[src/rtl/key_pkg.sv]
// Shared types and sizing helpers for the key conditioner channels.
package key_pkg;

  typedef enum logic [2:0] {
    IDLE,
    PRESS_DB,
    HELD,
    REPEAT,
    REL_DB
  } key_state_t;

  // Counter must reach the largest terminal value used by any phase.
  function automatic int cnt_width(input int db, input int rd, input int rr);
    int m;
    m = db;
    if (rd > m) m = rd;
    if (rr > m) m = rr;
    return $clog2(m + 1);
  endfunction

endpackage

[src/rtl/key_channel.sv]
// One key channel: synchroniser, debounce/repeat FSM and shared phase counter.
module key_channel
  import key_pkg::*;
#(
  parameter int SYNC_STAGES     = 2,
  parameter int DEBOUNCE_CYCLES = 4,
  parameter int REPEAT_DELAY    = 16,
  parameter int REPEAT_RATE     = 4
) (
  input  logic clk,
  input  logic reset,
  input  logic raw_i,
  input  logic en_repeat_i,
  output logic out_o,
  output logic held_o,
  output logic rel_o
);

  localparam int CW = cnt_width(DEBOUNCE_CYCLES, REPEAT_DELAY, REPEAT_RATE);
  localparam logic [CW-1:0] DB_LAST = CW'(DEBOUNCE_CYCLES - 1);
  localparam logic [CW-1:0] RD_LAST = CW'(REPEAT_DELAY - 1);
  localparam logic [CW-1:0] RR_LAST = CW'(REPEAT_RATE - 1);
  localparam logic [CW-1:0] CNT_ONE = CW'(1);

  logic [SYNC_STAGES-1:0] sync_q;
  logic                   s;
  key_state_t             state_q, state_d;
  logic [CW-1:0]          cnt_q, cnt_d;
  logic                   out_q, out_d;
  logic                   held_q, held_d;
  logic                   rel_q, rel_d;

  assign s = sync_q[SYNC_STAGES-1];

  always_ff @(posedge clk) begin
    if (!reset) begin
      sync_q  <= '0;
      state_q <= IDLE;
      cnt_q   <= '0;
      out_q   <= 1'b0;
      held_q  <= 1'b0;
      rel_q   <= 1'b0;
    end else begin
      sync_q  <= {sync_q[SYNC_STAGES-2:0], raw_i};
      state_q <= state_d;
      cnt_q   <= cnt_d;
      out_q   <= out_d;
      held_q  <= held_d;
      rel_q   <= rel_d;
    end
  end

  always_comb begin
    state_d = state_q;
    cnt_d   = cnt_q;
    out_d   = 1'b0;
    rel_d   = 1'b0;
    unique case (state_q)
      IDLE: begin
        if (s) begin
          if (DEBOUNCE_CYCLES == 1) begin
            state_d = HELD;
            out_d   = 1'b1;
            cnt_d   = '0;
          end else begin
            state_d = PRESS_DB;
            cnt_d   = CNT_ONE;
          end
        end
      end
      PRESS_DB: begin
        if (!s) begin
          state_d = IDLE;
          cnt_d   = '0;
        end else if (cnt_q == DB_LAST) begin
          state_d = HELD;
          out_d   = 1'b1;
          cnt_d   = '0;
        end else begin
          cnt_d = cnt_q + 1'b1;
        end
      end
      HELD, REPEAT: begin
        // With single-cycle debounce a release is accepted on its first low sample,
        // mirroring the press path so both latencies stay equal.
        if (!s) begin
          if (DEBOUNCE_CYCLES == 1) begin
            state_d = IDLE;
            rel_d   = 1'b1;
            cnt_d   = '0;
          end else begin
            state_d = REL_DB;
            cnt_d   = CNT_ONE;
          end
        end else if (!en_repeat_i) begin
          state_d = HELD;
          cnt_d   = '0;
        end else if (cnt_q == ((state_q == HELD) ? RD_LAST : RR_LAST)) begin
          state_d = REPEAT;
          out_d   = 1'b1;
          cnt_d   = '0;
        end else begin
          cnt_d = cnt_q + 1'b1;
        end
      end
      REL_DB: begin
        if (s) begin
          state_d = HELD;
          cnt_d   = '0;
        end else if (cnt_q == DB_LAST) begin
          state_d = IDLE;
          rel_d   = 1'b1;
          cnt_d   = '0;
        end else begin
          cnt_d = cnt_q + 1'b1;
        end
      end
      default: begin
        state_d = IDLE;
        cnt_d   = '0;
      end
    endcase
    held_d = (state_d == HELD) || (state_d == REPEAT) || (state_d == REL_DB);
  end

  assign out_o  = out_q;
  assign held_o = held_q;
  assign rel_o  = rel_q;

endmodule

[src/rtl/key_conditioner.sv]
// Multi-channel pushbutton conditioner: synchronise, debounce, press/release pulses, auto-repeat.
module key_conditioner
  import key_pkg::*;
#(
  parameter int N_KEYS          = 4,
  parameter int SYNC_STAGES     = 2,
  parameter int DEBOUNCE_CYCLES = 4,
  parameter int REPEAT_DELAY    = 16,
  parameter int REPEAT_RATE     = 4
) (
  input  logic              clk,
  input  logic              reset,
  input  logic [N_KEYS-1:0] in,
  input  logic              en_repeat,
  output logic [N_KEYS-1:0] out,
  output logic [N_KEYS-1:0] held,
  output logic [N_KEYS-1:0] rel
);

  if (N_KEYS < 1)          $error("N_KEYS must be >= 1");
  if (SYNC_STAGES < 2)     $error("SYNC_STAGES must be >= 2");
  if (DEBOUNCE_CYCLES < 1) $error("DEBOUNCE_CYCLES must be >= 1");
  if (REPEAT_DELAY < 1)    $error("REPEAT_DELAY must be >= 1");
  if (REPEAT_RATE < 1)     $error("REPEAT_RATE must be >= 1");

  for (genvar g = 0; g < N_KEYS; g++) begin : g_ch
    key_channel #(
      .SYNC_STAGES    (SYNC_STAGES),
      .DEBOUNCE_CYCLES(DEBOUNCE_CYCLES),
      .REPEAT_DELAY   (REPEAT_DELAY),
      .REPEAT_RATE    (REPEAT_RATE)
    ) u_ch (
      .clk        (clk),
      .reset      (reset),
      .raw_i      (in[g]),
      .en_repeat_i(en_repeat),
      .out_o      (out[g]),
      .held_o     (held[g]),
      .rel_o      (rel[g])
    );
  end

endmodule

[config.mk]
export PLATFORM = ihp-sg13g2
export DESIGN_NAME = key_conditioner
export DESIGN_NICKNAME = d
export VERILOG_FILES = /design/src/rtl/key_pkg.sv /design/src/rtl/key_channel.sv /design/src/rtl/key_conditioner.sv
export SDC_FILE = /design/constraint.sdc
export NUM_CORES = 1
export LEC_CHECK = 0
export BUFFER_PORTS_ARGS = -buffer_cell sg13g2_buf_2
export CAP_MARGIN = 25
export CELL_PAD_IN_SITES_DETAIL_PLACEMENT = 1
export CELL_PAD_IN_SITES_GLOBAL_PLACEMENT = 1
export CORE_ASPECT_RATIO = 2
export CORE_UTILIZATION = 33
export DETAILED_ROUTE_END_ITERATION = 7
export PLACE_DENSITY_LB_ADDON = 0.25
export SKIP_LAST_GASP = 1
export SLEW_MARGIN = 10
export SYNTH_ARGS = -nofsm -noshare
export SYNTH_HDL_FRONTEND = slang
export SYNTH_SLANG_ARGS = --single-unit
export TNS_END_PERCENT = 1
[constraint.sdc]
create_clock -name clk -period 2.55 [get_ports clk]
set_input_delay 0.51 -clock clk [delete_from_list [all_inputs] [get_ports clk]]
set_output_delay 0.51 -clock clk [all_outputs]
set_load 0.005 [all_outputs]
; ---- Yosys cells after proc, flatten, opt, wreduce, memory -nomap -nowiden
; Cells that the tools add are included.
[word_totals]
reg_bits = 52
in_bits = 7
output_inout_bits = 12
wordCells = 189
[classes]
addsub = 4
n_eq_ne = 40
muxes = 96
n_bitwise = 5
n_reduce_logical = 20
[ops]
columns = operator, count
row1 = 5-bit 2-to-1 mux, 28
row2 = 3-bit 2-to-1 mux, 32
row3 = 5-bit one-hot mux with 4 select lines, 4
row4 = "3-bit by 2-bit equality test with 1-bit output, second input constant", 16
row5 = 3-bit one-hot mux with 4 select lines, 4
row6 = "3-bit equality test, second input constant", 8
row7 = "5-bit by 1-bit adder with 5-bit output, second input constant", 4
row8 = "5-bit by 2-bit equality test with 1-bit output, second input constant", 4
row9 = 5-bit equality test, 4
row10 = 1-bit 2-to-1 mux, 20
row11 = 4-bit 2-to-1 mux, 4
row12 = "3-bit by 1-bit equality test with 1-bit output, second input constant", 4
row13 = 3-bit zero test, 4
row14 = 3-bit OR reduction, 4
row15 = 1-bit logical OR, 8
row16 = "2-bit by 1-bit inequality test with 1-bit output, second input constant", 4
row17 = 1-bit one-hot mux with 2 select lines, 4
row18 = 2-bit OR reduction, 4
row19 = 1-bit NOT, 5

; ---- Logic depth before layout (Yosys ltp)
; Gate-level depths: netlist of run 1.
[logic_depth]
depth_word = 10
ltp_mapped = 6
depth_no_buf = 5

; ---- Modules after synthesis
; From an unflattened synthesis of run 1, not the netlist that was laid out.
[unflattened]
cells_unflattened = 352
hier_area_um2 = 5551.8
[by_module_without_submodules]
columns = mod, instances, cells_per_inst, area_per_inst_um2, seq_area_each_um2
row1 = key_channel, 4, 88, 1387.9, 636.9

; ---- Worst setup path before layout of run 1
; No wires, ideal clock.
[synth_timing]
kind = input to register
from = input en_repeat
to = register g_ch[0].u_ch.cnt_q[3]
setup_ps = 121
t_arrival_ps = 1023
t_required_ps = 2429
path_slack_ps = 1406
path_stages = 6
n_path_buf = 1
path_cell_list = buf_2 -> inv_1 -> mux2_1 -> o21ai_1 -> nand2_1 -> nor2_1
[synth_between]
elab_chain_len = 3
[synth_rtl]
columns = item, line
row1 = from (decl), key_conditioner.sv:14  ; input logic en_repeat,
row2 = 5-bit 2-to-1 mux, key_channel.sv:95  ; end else if (!en_repeat_i) begin
row3 = 5-bit 2-to-1 mux, key_channel.sv:86  ; if (!s) begin
row4 = 5-bit one-hot mux with 4 select lines, key_channel.sv:58  ; unique case (state_q)
row5 = to (signal assigned), key_channel.sv:46  ; cnt_q <= cnt_d;
row6 = to (decl), key_channel.sv:28  ; logic [CW-1:0] cnt_q, cnt_d;
; No other way between the ends.
; A chain may end at the register's enable or synchronous reset.

; ---- Worst setup path in the final report of run 1
[layout_timing]
from = register g_ch[0].u_ch.state_q[1]
to = register g_ch[0].u_ch.cnt_q[4]
[layout_between]
elab_chain_len = 7
word_cells_on_any_way = 13
cone_classes = 6 x eq/ne / 5 x mux / 2 x reduce/logical
[layout_rtl]
columns = item, line
row1 = from (decl), key_channel.sv:27  ; key_state_t state_q, state_d;
row2 = from (signal assigned), key_channel.sv:45  ; state_q <= state_d;
row3 = 3-bit by 2-bit equality test with 1-bit output, "key_channel.sv:58, key_channel.sv:98"
row4 = 4-bit 2-to-1 mux, key_channel.sv:98  ; end else if (cnt_q == ((state_q == HELD) ? RD_LAST : RR_LAST)) begin
row5 = 5-bit equality test, key_channel.sv:98
row6 = 5-bit 2-to-1 mux, key_channel.sv:98
row7 = 5-bit 2-to-1 mux, key_channel.sv:95
row8 = 5-bit 2-to-1 mux, key_channel.sv:86
row9 = 5-bit one-hot mux with 4 select lines, key_channel.sv:58
; Several ways; a longest one is shown, not always the timed one.

==> results.toml, run 1 <==
[outcome]
status = "finished, final reports clean"

[yosys]
avgSynthCellArea_sq_um = 15.3
synthMuxAreaShare_pct = 0.666
synthCells = 357
ys_seq_elements = 52
seq_area_frac_synth_pct = 46.8
yosys.area_share.simple_pct = 29.3
yosysUniqueCellTypes = 34
synth-compound-area-share_pct = 13.0
ys_warn_count = 1
synth_comb_area_leader = "simple AND/OR/NAND/NOR gates"
syn_area_sq_um = 5450
synth-xor-area-share_pct = 4.27

[clocking]
cts_buffers = 9
cts.path.max_buffers = 2
clk_pin_slew_ps = 40
cts.sinks = 52
post_cts_resized = 0
postCtsSetupBuffers = 0
cts_tree = "built"
cts_max_level = 3
ctsHoldBuffers = 0
worstSkewPairLatency_ps = 180
root_buffer = "buf_8"

[sta]
finalHoldViolCount = 0
drv_slew = 0
tns_ps = 0
rsz0062_at_grt = "no"
max_freq_ghz = 0.778
setup_violations = 0
hold_slack_ps = 264
min_period_over_period_pct = 50.4
relSlewSlack_pct = 84.7
worst_clock_skew_ps = 6.45
min_period_ps = 1290
setup_ws_ps = 1260
tightest_slew_ps = 385
drv_fanout = 0

[route]
drt_pass1_iterations = 4
wl_mm = 10.1
dr_wl_metal3_mm = 3.61
wl_metal2_mm = 6.33
routed.top_layer = "Metal4"
wl_per_cell_um = 23.5
drt_iter0_drc = 119
dr_wl_metal4_um = 180
drc = 0
ant_nets = 0
vias_per_cell = 5.83
dr_total_vias = 2514

[floorplanning]
dieArea_sq_um = 27300
tap_cells = 0
start_util_pct = 34.0
core_region_area_sq_um = 16000
io_pins = 19
die_h_um = 217
placementRows = 47
die_x_um = 126

[hold_path]
min_from = "g_ch[0].u_ch.sync_q[0]"
hold_path.class = "reg2reg"
holdPathStages = 1
hold-path-endpoint = "g_ch[0].u_ch.sync_q[1]"

[grt]
grt_pass1_vias = 2579
globalRouteTotalUtil_pct = 5.44
grt.overflow.total = 0
antenna_found_initial = 0
grt_pass1_wl_mm = 16.5
grt_max_degree = 9

[layout]
area_growth_pct = 12.3
drive_gt1_share_pct = 7.66
n_antenna_cell = 0
instances_no_fill = 431
nets = 436
utilization_pct = 38.2

[worst_setup_path]
r2r-end = "g_ch[0].u_ch.cnt_q[4]"
crit_type = "reg2reg"
crit_path_frequent_cell = "a21oi_1"
cp-end-kind = "flip-flop"
cp-start-kind = "flip-flop"
r2r_start = "g_ch[0].u_ch.state_q[1]"
crit_arrival_ps = 1340
worst_ep_required_time_ps = 2600
crit_chain = "buf_1 -> nor2b_1 -> a21oi_1 -> o21ai_1 -> nand4_1 -> a21oi_1"
crit_path_top_delay_cell = "dfrbpq_1"
r2r_slack_ps = 1260
cp_max_fo = 8
r2r_cells = 6
crit_buf_inv = 1
slowest_delay_ps = 230
crit_family = "simple AND/OR/NAND/NOR gates"

[place]
gp_congestion = 0.460
port_buffers = 18
post-place-cells = 418
dp_hpwl_mm = 7.99
dpl_worst_slack_ps = 1090

[pwr]
ir_worst_vdd_v = 0.00353
cellLeakagePower_nw = 596
power_per_cell_area_nw_per_um2 = 271

[job]
cap_violations = 0
-- metrics by stage --
step / power (mW) / instance area (sq um)
final: 1.66 / 6120
after global routing: 1.72 / 6120
after CTS: 1.68 / 6120
after detailed placement: 1.19 / 5880
after global placement: 1.19 / 5880
after floorplan: 1.18 / 5820
-- registers in the layout, indices dropped and copies added (netlist names) --
register / cells
g_ch.u_ch.state_q: 12
g_ch.u_ch.held_o: 4
g_ch.u_ch.rel_o: 4
g_ch.u_ch.sync_q: 8
g_ch.u_ch.out_o: 4
g_ch.u_ch.cnt_q: 20
-- power breakdown --
| group | switching, mW | internal [mW] |
|---|---|---|
| clock | 0.208 | 0.265 |
| sequential | 0.00808 | 1.12 |
| combinational | 0.0392 | 0.0206 |
| total | 0.255 | 1.40 |
-- routing by layer --
metal | track usage (%) | vias up
Metal5 | 0 | -
Metal4 | 0 | 0
Metal3 | 6.90 | 28
Metal2 | 15.9 | 1137
Metal1 | - | 1349
-- worst max-delay path by stage --
stage | start | end | cells after the start
2_1_floorplan | en_repeat | g_ch[0].u_ch.cnt_q[3] | 6
3_3_place_gp | en_repeat | g_ch[0].u_ch.cnt_q[3] | 7
3_5_place_dp | en_repeat | g_ch[0].u_ch.cnt_q[1] | 7
4_1_cts | g_ch[0].u_ch.state_q[1] | g_ch[0].u_ch.cnt_q[4] | 6
5_1_grt | g_ch[1].u_ch.state_q[0] | g_ch[1].u_ch.cnt_q[4] | 6
6_report | g_ch[0].u_ch.state_q[1] | g_ch[0].u_ch.cnt_q[4] | 6
-- cells in the mapped netlist --
master / instances / area (sq um)
nand2_1: 30 / 218
and4_1: 3 / 43.5
nor4_2: 2 / 43.5
nand2b_1: 12 / 109
nand4_1: 2 / 21.8
o21ai_1: 27 / 245
buf_2: 8 / 72.6
or2_1: 10 / 90.7
nor2_1: 36 / 261
xnor2_1: 10 / 145
nor3_2: 2 / 32.7
nor2b_2: 1 / 12.7
a22oi_1: 6 / 65.1
nand2b_2: 1 / 14.5
and2_1: 19 / 172
buf_8: 1 / 23.6
xor2_1: 6 / 87.1
buf_1: 18 / 131
inv_1: 15 / 81.6
dfrbpq_1: 52 / 2550
tiehi: 1 / 7.26
buf_4: 1 / 14.5
nor2b_1: 7 / 63.5
or4_1: 3 / 43.5
nor3_1: 15 / 136
a21o_1: 5 / 63.5
nand3_1: 7 / 63.5
a221oi_1: 6 / 87.1
nand3b_1: 6 / 76.2
or3_1: 7 / 88.9
a21oi_1: 27 / 245
nor4_1: 7 / 76.2
mux2_1: 2 / 36.3
and3_1: 2 / 25.4
-- placed cells by master (no fill, tap or decap) --
master | synthesis | routed
nand2_1 | 30 | 30
a21o_1 | 5 | 5
and2_1 | 19 | 19
nand2b_2 | 1 | 1
xnor2_1 | 10 | 10
mux2_1 | 2 | 2
inv_1 | 15 | 19
nand2b_1 | 12 | 12
buf_2 | 8 | 18
xor2_1 | 6 | 6
nand4_1 | 2 | 2
and4_1 | 3 | 3
or3_1 | 7 | 7
a21oi_1 | 27 | 27
nor2b_1 | 7 | 7
or2_1 | 10 | 10
a22oi_1 | 6 | 6
nand3_1 | 7 | 7
tiehi | 1 | 52
buf_1 | 18 | 20
nand3b_1 | 6 | 6
and3_1 | 2 | 2
a221oi_1 | 6 | 6
or4_1 | 3 | 3
nor4_1 | 7 | 7
nor2b_2 | 1 | 1
nor4_2 | 2 | 2
nor3_1 | 15 | 15
nor2_1 | 36 | 36
o21ai_1 | 27 | 27
buf_8 | 1 | 9
dfrbpq_1 | 52 | 52
nor3_2 | 2 | 2
-- final cells by class --
class                      instances  area (sq um)
inverter                          15          81.6
multi-input combinational        261          2570
timing repair buffer              38           308
sequential                        52          2550
tie                               52           377
fill                            1186          9920
clock inverter                     4          21.8
clock buffer                       9           212
-- kinds of logic (layout without fill, tap and decap cells) --
family | count (synthesis) | in the layout
mux | 2 | 2
other cells | 1 | 52
compound gates | 71 | 71
simple gates | 172 | 172
xor+xnor | 16 | 16
buf+inv | 43 | 66
flops | 52 | 52
(Power assumes the default switching activity.)
==> run 2, diff against run 1 <==
--- a/config.mk
+++ b/config.mk
@@ -5,6 +5,7 @@
 export SDC_FILE = /design/constraint.sdc
 export NUM_CORES = 1
 export LEC_CHECK = 0
+export ABC_AREA = 1
 export BUFFER_PORTS_ARGS = -buffer_cell sg13g2_buf_2
 export CAP_MARGIN = 25
 export CELL_PAD_IN_SITES_DETAIL_PLACEMENT = 1
==> constraint.sdc (replaced) <==
create_clock -name clk -period 1.3 [get_ports clk]
set_input_delay 0.26 -clock clk [delete_from_list [all_inputs] [get_ports clk]]
set_output_delay 0.26 -clock clk [all_outputs]
set_load 0.005 [all_outputs]
==> run 2 against run 1 <==
Power rose by 96%. Combinational power rose by 97%. Clock power rose by 94%. Setup slack got worse by 1100 ps. Synthesized area fell by 3.3%. Global-route usage rose by 0.31 points. Non-clock buffer count fell by 9. Core utilization rose by 0.69 points.
==> results.toml, run 2 <==
[grt]
grt.overflow.total = 0
grt_pass1_wl_mm = 16.7
grt_max_degree = 9
antenna_found_initial = 0
grt_pass1_vias = 2555
globalRouteTotalUtil_pct = 5.74

[sta]
finalHoldViolCount = 0
setup_violations = 0
tns_ps = 0
min_period_ps = 1140
drv_slew = 0
tightest_slew_ps = 253
setup_ws_ps = 164
rsz0062_at_grt = "no"
worst_clock_skew_ps = 3.67
max_freq_ghz = 0.880
min_period_over_period_pct = 87.4
relSlewSlack_pct = 89.9
drv_fanout = 0

[hold_path]
holdPathStages = 3
hold_path.class = "in2reg"

[place]
dpl_worst_slack_ps = 165
dp_hpwl_mm = 8.40
port_buffers = 18
gp_congestion = 0.462

[floorplanning]
tap_cells = 0
dieArea_sq_um = 26600
die_x_um = 124
start_util_pct = 34.1
die_h_um = 214
placementRows = 46
core_region_area_sq_um = 15400
io_pins = 19

[clocking]
worstSkewPairLatency_ps = 180
post_cts_resized = 0
cts.path.max_buffers = 2
cts_max_level = 3
root_buffer = "buf_8"
postCtsSetupBuffers = 0
cts.sinks = 52
clk_pin_slew_ps = 30
cts_tree = "built"
cts_buffers = 9
ctsHoldBuffers = 0

[worst_setup_path]
slowest_delay_ps = 240
crit_type = "reg2reg"
worst-path-stages = 6
r2r_cells = 6
cp-end-kind = "flip-flop"
cp_max_fo = 5
crit_family = "simple AND/OR/NAND/NOR gates"
crit_arrival_ps = 1200
crit_path_top_delay_cell = "dfrbpq_1"
crit_chain = "inv_1 -> nand3_1 -> nand3_1 -> nor3_2 -> xnor2_1 -> nor2_1"
cp-start-kind = "flip-flop"
crit_buf_inv = 1
crit_path_frequent_cell = "nand3_1"
worst_ep_required_time_ps = 1360

[yosys]
ys_top_cells_by_count = "nand2_1 (80), inv_1 (70), dfrbpq_1 (52)"
ys.flop_type = "dfrbpq_1"
avgSynthCellArea_sq_um = 13.4
seq_area_frac_synth_pct = 48.4
ys_warn_count = 1
yosysTopAreaCell = "dfrbpq_1"
synthTopCellsByArea = "dfrbpq_1 (48%), nand2_1 (11%), inv_1 (7.2%)"
ys_seq_elements = 52
yosysMostFrequentCell = "nand2_1"
yosysUniqueCellTypes = 28
synthCells = 394
syn_area_sq_um = 5260
synth_top_area_share_pct = 48.4

[layout]
largest_reg_flops = 20
layout_common_cells = "nand2_1 (80), inv_1 (74), dfrbpq_1 (52), tiehi (52), a21oi_1 (39)"
nets = 476
area_growth_pct = 13.9
n_antenna_cell = 0
regMostFlops = "g_ch.u_ch.cnt_q"
nFillCells = 1200
final_common_cell = "nand2_1"
utilization_pct = 38.8
biggestRegsByFlops = "g_ch.u_ch.cnt_q x20, g_ch.u_ch.state_q x12, g_ch.u_ch.sync_q x8"
drive_gt1_share_pct = 9.55

[route]
drt_iter0_drc = 89
vias_per_cell = 5.52
wl_per_cell_um = 21.9
dr_wl_metal4_um = 483
dr_total_vias = 2600
ant_nets = 0
wl_metal2_mm = 6.60
drc = 0
wl_mm = 10.3
dr_wl_metal3_mm = 3.25
drt_pass1_iterations = 4
routed.top_layer = "Metal4"

[pwr]
ir_worst_vdd_v = 0.00719
cellLeakagePower_nw = 556
power_per_cell_area_nw_per_um2 = 541

[job]
cap_violations = 0

[outcome]
status = "finished, final reports clean"
## run 2: path summary, 6_finish.rpt
path	startpoint	end	slack (ps)
worst max-delay path	g_ch[1].u_ch.state_q[0]	g_ch[1].u_ch.cnt_q[4]	160
worst min-delay path	in[1]	g_ch[1].u_ch.sync_q[0]	230
worst max register to register	g_ch[1].u_ch.state_q[0]	g_ch[1].u_ch.cnt_q[4]	160
worst min register to register	g_ch[0].u_ch.sync_q[0]	g_ch[0].u_ch.sync_q[1]	260
## run 2: metrics by stage
step                      total power [mW]  hold WS [ps]  cell area [sq um]  std cells
after global routing                  3.37           220               6000        471
after CTS                             3.29           213               6000        471
after global placement                2.34           247               5760        458
after floorplan                       2.30           241               5630        445
after detailed placement              2.35           251               5760        458
final                                 3.24           234               6000        471
## run 2: per-layer routing
metal,GRT usage (%),up-vias
Metal5,0,-
Metal4,0.516,0
Metal3,6.24,67
Metal2,17.9,1145
Metal1,-,1388
## run 2: area by class of cell
class,count,area (sq um),area share (%)
clock buffer,9,212,3.54
clock inverter,4,21.8,0.363
inverter,72,399,6.66
multi-input combinational,253,2170,36.2
sequential,52,2550,42.5
tie,52,377,6.29
timing repair buffer,29,265,4.42
## run 2: report_power, final
group          internal [mW]  switching [mW]
sequential              2.19          0.0152
combinational         0.0354          0.0821
clock                  0.519           0.400
total                   2.75           0.497
## run 2: cells by family (layout without fill, tap and decap cells)
family,after synthesis,after routing,share of synthesized area (%)
buffers and inverters,88,114,10.2
AO/OA/AOI/OAI,67,67,11.7
AND/OR/NAND/NOR,185,185,29.3
XOR/XNOR,1,1,0.276
other,1,52,0.138
flip-flops,52,52,48.4
## run 2: tightest hold or removal path, delay by kind of cell
kind	cells	cell delay, ps
buffers and inverters	2	90
AND/OR/NAND/NOR	1	40
